File: src/rtl/memwb_skid_stage.sv
// MEM/WB pipeline stage: valid/ready handshake with a 2-entry skid buffer (head + skid slot),
// flush, and a pre-muxed writeback bus with optional register-zero write suppression.
module memwb_skid_stage #(
    parameter int DATA_W     = 32,
    parameter int RADDR_W    = 5,
    parameter bit ZERO_GUARD = 1'b1
) (
    input  logic               clock,
    input  logic               reset,
    input  logic               flush,
    input  logic               in_valid,
    output logic               in_ready,
    input  logic [DATA_W-1:0]  in_mem_data,
    input  logic [DATA_W-1:0]  in_alu_result,
    input  logic [RADDR_W-1:0] in_rd,
    input  logic               in_mem_to_reg,
    input  logic               in_reg_write,
    output logic               out_valid,
    input  logic               out_ready,
    output logic [DATA_W-1:0]  out_mem_data,
    output logic [DATA_W-1:0]  out_alu_result,
    output logic [RADDR_W-1:0] out_rd,
    output logic               out_mem_to_reg,
    output logic               out_reg_write,
    output logic [DATA_W-1:0]  wb_data,
    output logic [RADDR_W-1:0] wb_rd,
    output logic               wb_we,
    output logic [1:0]         occupancy
);

    typedef enum logic [1:0] {
        EMPTY = 2'd0,
        ONE   = 2'd1,
        FULL  = 2'd2
    } state_t;

    typedef struct packed {
        logic [DATA_W-1:0]  memData;
        logic [DATA_W-1:0]  aluResult;
        logic [RADDR_W-1:0] rd;
        logic               memToReg;
        logic               regWrite;
    } entry_t;

    state_t state;
    entry_t headEntry;
    entry_t skidEntry;
    entry_t inEntry;
    logic   accept;
    logic   drain;

    // Handshake: a transfer happens on a posedge where valid & ready are both high;
    // in_ready comes from registered state only, so it never depends on out_ready.
    assign in_ready  = (state != FULL);
    assign out_valid = (state != EMPTY);
    assign accept    = in_valid & in_ready;
    assign drain     = out_valid & out_ready;
    assign occupancy = state;

    assign inEntry = '{memData:   in_mem_data,
                       aluResult: in_alu_result,
                       rd:        in_rd,
                       memToReg:  in_mem_to_reg,
                       regWrite:  in_reg_write};

    always_ff @(posedge clock) begin
        if (reset) begin
            state     <= EMPTY;
            headEntry <= '0;
            skidEntry <= '0;
        end else if (flush) begin
            // Drain in this cycle is consumed; any accept in this cycle is dropped.
            state <= EMPTY;
        end else begin
            case (state)
                EMPTY: begin
                    if (accept) begin
                        headEntry <= inEntry;
                        state     <= ONE;
                    end
                end
                ONE: begin
                    if (accept && drain) begin
                        headEntry <= inEntry;
                    end else if (accept) begin
                        skidEntry <= inEntry;
                        state     <= FULL;
                    end else if (drain) begin
                        state <= EMPTY;
                    end
                end
                FULL: begin
                    if (drain) begin
                        headEntry <= skidEntry;
                        state     <= ONE;
                    end
                end
                default: state <= EMPTY;
            endcase
        end
    end

    assign out_mem_data   = headEntry.memData;
    assign out_alu_result = headEntry.aluResult;
    assign out_rd         = headEntry.rd;
    assign out_mem_to_reg = headEntry.memToReg;
    assign out_reg_write  = headEntry.regWrite;

    // Stale head fields after a drain or flush must never produce a write.
    assign wb_data = headEntry.memToReg ? headEntry.memData : headEntry.aluResult;
    assign wb_rd   = headEntry.rd;
    assign wb_we   = out_valid & headEntry.regWrite &
                     (ZERO_GUARD ? (headEntry.rd != '0) : 1'b1);

endmodule

File: config.mk
export PLATFORM = asap7
export DESIGN_NAME = memwb_skid_stage
export DESIGN_NICKNAME = d
export VERILOG_FILES = /design/src/rtl/memwb_skid_stage.sv
export SDC_FILE = /design/constraint.sdc
export NUM_CORES = 1
export LEC_CHECK = 0
export ABC_AREA = 1
export BUFFER_PORTS_ARGS = -buffer_cell BUFx2_ASAP7_75t_R
export CORE_UTILIZATION = 57
export CORNER = WC
export CTS_CLUSTER_DIAMETER = 25
export CTS_CLUSTER_SIZE = 25
export DETAILED_ROUTE_END_ITERATION = 8
export PLACE_DENSITY = 0.82
export SETUP_SLACK_MARGIN = 30.0
export SKIP_LAST_GASP = 1
export SLEW_MARGIN = 20
export SYNTH_ARGS = -nofsm -noshare
export SYNTH_HDL_FRONTEND = slang
export SYNTH_SLANG_ARGS = --single-unit
File: constraint.sdc
# times in ps, capacitances in fF
create_clock -name clock -period 440 [get_ports clock]
set_input_delay 66 -clock clock [delete_from_list [all_inputs] [get_ports clock]]
set_output_delay 66 -clock clock [all_outputs]
set_load 2 [all_outputs]
==> impl_metrics.tcl, run 1 <==
set metrics [dict create \
    clock_latency_ps 128 \
    use_m3_pct 26.6 \
    synth-simple-area-share_pct 23.0 \
    drive_gt1_share_pct 35.3 \
    port_buffers 188 \
    syn_inst 976 \
    cts.path.max_buffers 2 \
    row_count 54 \
    via_per_inst 7.48 \
    reg2regPathDepth 9 \
    synth_comb_area_leader "compound AO/OA/AOI/OAI gates" \
    die_area_um2 279 \
    ys_seq_area_share_pct 34.1 \
    max_flop_register "skidEntry" \
    syn-cell-area_um2 123 \
    hold_depth 2 \
    vdd_drop_max_mv 2.38 \
    power_density_nw_per_um2 4810 \
    reg2reg_slack_ps 14 \
    cap_violations 0 \
    startpoint_type "flip-flop" \
    initial_utilization_pct 57.7 \
    violations "setup timing" \
    setup_ws_ps -37.6 \
    cts-buffers-inserted 17 \
    core_um2 213 \
    grt_use_total_pct 12.9 \
    crit_type "flip-flop to output port" \
    fin_crit_sh_pct 109 \
    antenna_cells 0 \
    globalplace.congestion 0.552 \
    final_common_cell "BUFx2" \
    drcViolationCount 0 \
    fin_nets 1333 \
    die_w_um 16.7 \
    min_from "reset" \
    rsz0062_at_grt "true" \
    setup_violations 33 \
    grt_pass1_wl_um 4590 \
    syn_to_final_growth_pct 32.7 \
    cts_tree "built" \
    preCtsSetupSlack_ps 19.7 \
    slew_viol_final 0 \
    status "finished with violations" \
    firstDrtPassIters 6 \
    yosys_warnings 1 \
    overflow 0 \
    worst_pin_slew_ps 212 \
    wl_um 3390 \
    synth_cell_types 20 \
    hold_violations 0 \
    crit_path_end_kind "output port" \
    clkTransAtPathRegs_ps 24 \
    finClkSkew_ps 9.65 \
    arrival_ps 412 \
    cts.sinks 144 \
    cp_max_fo 8 \
    syn-num-nets 1052 \
    slew_headroom_pct 33.6 \
    drt_iter0_drc 171 \
    fmax_ghz 2.09 \
    io_pins 189 \
    grt_max_degree 54 \
    m2_usage_pct 29.2 \
    synthAdderAreaFrac_pct 0 \
    vias 10300 \
    avgSynthCellArea_um2 0.126 \
    cts.htree.levels 4 \
    synth.area.top_cells "DFFHQNx1 34%, AOI21x1 14%, AO21x1 12%, NAND3x1 9.2%, NOR2x1 7.7%" \
    r2r_end "out_mem_data[18]$_SDFFE_PP0P_" \
    reg2reg_from "occupancy[0]$_SDFFE_PP0P_" \
    ys_seq_elements 144 \
    cts-root-buf "BUFx4" \
    synth_top_area_cell "DFFHQNx1" \
    groute.layer.m4.usage_pct 3.64 \
    hold_path_end "skidEntry[3]$_SDFFE_PP0P_" \
    ant_nets 0 \
    synth-compound-area-share_pct 33.3 \
    fp.dieH_um 16.7 \
    synth_top_area_share_pct 34.1 \
    worstPathRequired_ps 374 \
    final_cell_mix "265 x BUFx2, 175 x AO21x1, 144 x AOI21x1, 142 x DFFHQNx1, 101 x NOR2x1" \
    place_inst 1223 \
    largest_reg_flops 71 \
    leakagePower_nw 2300 \
    finalCriticalPeriod_ps 478 \
    synth_xor_area_share_pct 0 \
    avgRoutedWirePerCell_um 2.46 \
    dp_hpwl_um 2060 \
    gr-max-usage-layer "M2" \
    first_global_vias 8833 \
    final-instance-count-excl-fill 1377 \
    hp-class "input port to flip-flop" \
]
-- critical path, stage by stage (launching register included) --
cell      delay [ps]
DFFHQNx3         120
BUFx6f            47
BUFx12f           35
NOR2x2            17
AO21x1            29
BUFx3             31
-- logic make-up (layout without fill, tap and decap cells) --
family,Yosys count,count (layout)
AND/OR/NAND/NOR,261,261
AO/OA/AOI/OAI,394,394
flip-flops,144,144
buffers and inverters,177,470
-- cell type report --
class,count,area [um2]
multi-input cells,655,72.3
clock buffers,29,4.94
fillers,888,50.0
repair buffers,361,37.3
well taps,108,3.15
inverters,78,3.56
clock inverters,2,0.146
flip-flops and latches,144,42.0
-- worst max-delay path by stage --
stage | start | to | slack [ps] | cells past startpoint
after global routing | out_mem_to_reg$_SDFFE_PP0P_ | wb_data[24] | -48 | 5
after global placement | occupancy[0]$_SDFFE_PP0P_ | out_rd[3]$_SDFFE_PP0P_ | 23 | 7
after detailed placement | occupancy[0]$_SDFFE_PP0P_ | out_rd[1]$_SDFFE_PP0P_ | 20 | 7
final | out_mem_to_reg$_SDFFE_PP0P_ | wb_data[24] | -38 | 5
after CTS | out_mem_to_reg$_SDFFE_PP0P_ | wb_data[21] | -23 | 5
after floorplan | occupancy[0]$_SDFFE_PP0P_ | skidEntry[10]$_SDFFE_PP0P_ | 65 | 8
-- report_power, final --
| group | leakage [nW] | internal [mW] | switching (mW) |
|---|---|---|---|
| sequential | 375 | 0.321 | 0.00641 |
| clock | 100 | 0.176 | 0.115 |
| combinational | 1820 | 0.0724 | 0.0921 |
| total | 2300 | 0.570 | 0.214 |
-- Yosys cell counts --
master,n
AND4x1,2
BUFx4f,8
AND2x4,1
NAND2x2,3
AOI21x1,144
AO21x1,175
BUFx2,74
NOR2x2,1
AOI211x1,2
OA211x2,1
BUFx3,8
AND3x1,1
NAND2x1,74
NAND3x1,71
OAI21x1,72
INVx4,2
NOR2x1,108
DFFHQNx1,144
INVx1,76
BUFx6f,9
-- stage by stage --
step	power, mW	instance area, um2	hold slack, ps	setup TNS, ps	util (%)
6_report	0.786	163	7.10	-859	76.6
2_1_floorplan	0.426	123	86.5	0	-
5_1_grt	0.801	163	3.23	-1193	76.6
4_1_cts	0.758	151	7.08	-634	70.8
3_5_place_dp	0.464	138	98.1	0	64.5
3_3_place_gp	0.463	138	96.0	0	64.5
-- metal layers --
layer / routed length (um) / share of wire, %
M7: 0 / 0
M6: 0 / 0
M5: 124 / 3.7
M4: 397 / 12
M3: 1770 / 52
M2: 1110 / 33
-- repair_timing --
item | 4_1_cts | 5_1_grt
setup buffers | 7 | 20
setup endpoints to repair | 152 | 171
gates cloned | 4 | 21
resized for setup | 52 | 159
pin swaps | 1 | 12
hold buffers | 71 | 0
hold endpoints to repair | 71 | 0
Note: power is estimated with default switching activity, not from simulation.
==> run 2: changes to the inputs <==
CORE_UTILIZATION = 58   (was 57)
CTS_BUF_LIST = BUFx8_ASAP7_75t_R   (was unset)
PLACE_DENSITY = 0.83   (was 0.82)
==> run 2 against run 1 <==
The flow now finishes without violations. Clock power decreased by 17%. Sequential cell count unchanged. Wire length decreased by 13%. Sequential share of layout area increased by 2.5 points. Worst setup slack improved by 39 ps. Final cell count decreased by 6.8%. Core utilization decreased by 4.9 points. Total power decreased by 9.9%. First-iteration DRC count increased by 68%. Critical path type unchanged. Critical endpoint is now in_ready.
==> impl_metrics.tcl, run 2 (synthesis gave the netlist of run 1 again) <==
set metrics [dict create \
    vias 9373 \
    grt_max_degree 53 \
    die_w_um 16.6 \
    globalplace.congestion 0.579 \
    cts_tree "built" \
    largest_reg_flops 71 \
    r2r_end "skidEntry[29]$_SDFFE_PP0P_" \
    row_count 53 \
    die_area_um2 275 \
    fp.dieH_um 16.6 \
    reg2regPathDepth 8 \
    seqPwrFrac_pct 46.3 \
    vdd_drop_max_mv 2.34 \
    final_core_util_pct 71.6 \
    reg2reg_from "occupancy[0]$_SDFFE_PP0P_" \
    firstDrtPassIters 4 \
    internal-power_uw 496 \
    cts.sinks 144 \
    leakagePower_nw 2020 \
    core_um2 208 \
    cts-buffers-inserted 17 \
    rsz0062_at_grt "true" \
    critPathLaunch "occupancy[1]$_SDFFE_PP0P_" \
    power_density_nw_per_um2 4760 \
    drcViolationCount 0 \
    holdWs_ps 21.3 \
    slew_viol_final 0 \
    final-instance-count-excl-fill 1284 \
    initial_utilization_pct 59.2 \
    cts-root-buf "BUFx8" \
    final_common_cell "BUFx2" \
    p_clk_share_pct 34.2 \
    sw_frac_of_total_pct 29.6 \
    dp_hpwl_um 2070 \
    final_cell_mix "201 x BUFx2, 175 x AO21x1, 144 x AOI21x1, 141 x DFFHQNx1, 107 x NOR2x1" \
    cp_max_fo 41 \
    place_inst 1220 \
    drive_gt1_share_pct 26.6 \
    finClkSkew_ps 5.85 \
    first_global_vias 8296 \
    p_switching_uw 210 \
    port_buffers 188 \
    regArea_um2 42.0 \
    topRoutingLayerUsed "M5" \
    cp-endpoint "in_ready" \
    finalCriticalPeriod_ps 439 \
    overflow 0 \
    pwr-share-comb_pct 19.6 \
    antenna_cells 0 \
    worst_pin_slew_ps 193 \
    wl_m4_um 312 \
    crit_path_end_kind "output port" \
    clkTransAtPathRegs_ps 26 \
    syn_to_final_growth_pct 20.9 \
    arrival_ps 373 \
    reg2reg_slack_ps 5 \
    status "complete, no violations" \
    clock_latency_ps 90 \
    cts.path.max_buffers 2 \
    hold_buffers 0 \
    drt_iter0_drc 287 \
    fin_nets 1241 \
    hp-class "input port to flip-flop" \
    wl_um 2940 \
    via_per_inst 7.30 \
    ant_nets 0 \
    multi_input_area_um2 69.4 \
    setup_ws_ps 1.07 \
    hold_violations 0 \
    grt_use_total_pct 11.9 \
    startpoint_type "flip-flop" \
    fin_crit_sh_pct 99.8 \
    slew_headroom_pct 39.6 \
    setup_violations 0 \
    max_flop_register "skidEntry" \
    fmax_ghz 2.28 \
    preCtsSetupSlack_ps 16.3 \
    crit_type "flip-flop to output port" \
    m3_length_um 1500 \
    cts.htree.levels 4 \
    worstPathRequired_ps 374 \
    n_fill_cell 1060 \
    avgRoutedWirePerCell_um 2.29 \
    m2_length_um 1020 \
    cap_violations 0 \
    io_pins 189 \
    grt_pass1_wl_um 4230 \
]
## run 2: through the flow
stage	instance area (um2)	setup TNS [ps]	power, mW
after floorplan	123	0	0.426
after global placement	137	0	0.463
after detailed placement	137	0	0.464
after CTS	143	0	0.699
after global routing	149	-60.2	0.723
final	149	0	0.708
## run 2: layout make-up
cell class | instances | share of cell area [%]
well taps | 106 | 2.08
inverters | 78 | 2.35
flip-flops and latches | 144 | 28.2
repair buffers | 269 | 17.8
clock buffers | 18 | 2.12
multi-input cells | 655 | 46.6
clock inverters | 14 | 0.764
## run 2: power groups by stage
stage	Sequential [mW]	Combinational, mW	Clock (mW)
after floorplan	0.336	0.0894	0
final	0.327	0.138	0.242
after CTS	0.327	0.129	0.242
after global routing	0.328	0.144	0.252
after detailed placement	0.338	0.126	0
after global placement	0.338	0.125	0
## run 2: worst min path at each step
stage	startpoint	to	slack, ps	depth (start not counted)
finish	in_alu_result[17]	skidEntry[24]$_SDFFE_PP0P_	21	3
global route	in_alu_result[17]	skidEntry[24]$_SDFFE_PP0P_	17	3
CTS	in_alu_result[17]	skidEntry[24]$_SDFFE_PP0P_	18	3
detailed placement	out_alu_result[11]$_SDFFE_PP0P_	out_alu_result[11]$_SDFFE_PP0P_	97	3
global placement	out_alu_result[17]$_SDFFE_PP0P_	out_alu_result[17]$_SDFFE_PP0P_	95	3
floorplan	in_alu_result[3]	skidEntry[10]$_SDFFE_PP0P_	87	2
## run 2: timing repair
| item | 4_1_cts | 5_1_grt |
|---|---|---|
| endpoints found under the hold margin | 0 | 0 |
| setup buffers | 6 | 14 |
| gates resized for setup | 33 | 69 |
| pin swaps | 3 | 10 |
| endpoints found under the setup margin | 149 | 174 |
| gates cloned | 0 | 12 |
## run 2: critical path: stages (launching register included)
cell      delay [ps]
DFFHQNx2         108
INVx4             26
NAND2x2           21
BUFx8             60
BUFx3             50
## run 2: routing by layer
layer  vias to the layer above  global-route usage, %
M3                         622                   24.2
M2                        5006                   26.8
M6                           0                      0
M1                        3613                      -
M4                         132                   3.33
M5                           0                   3.63
M7                           -                      0
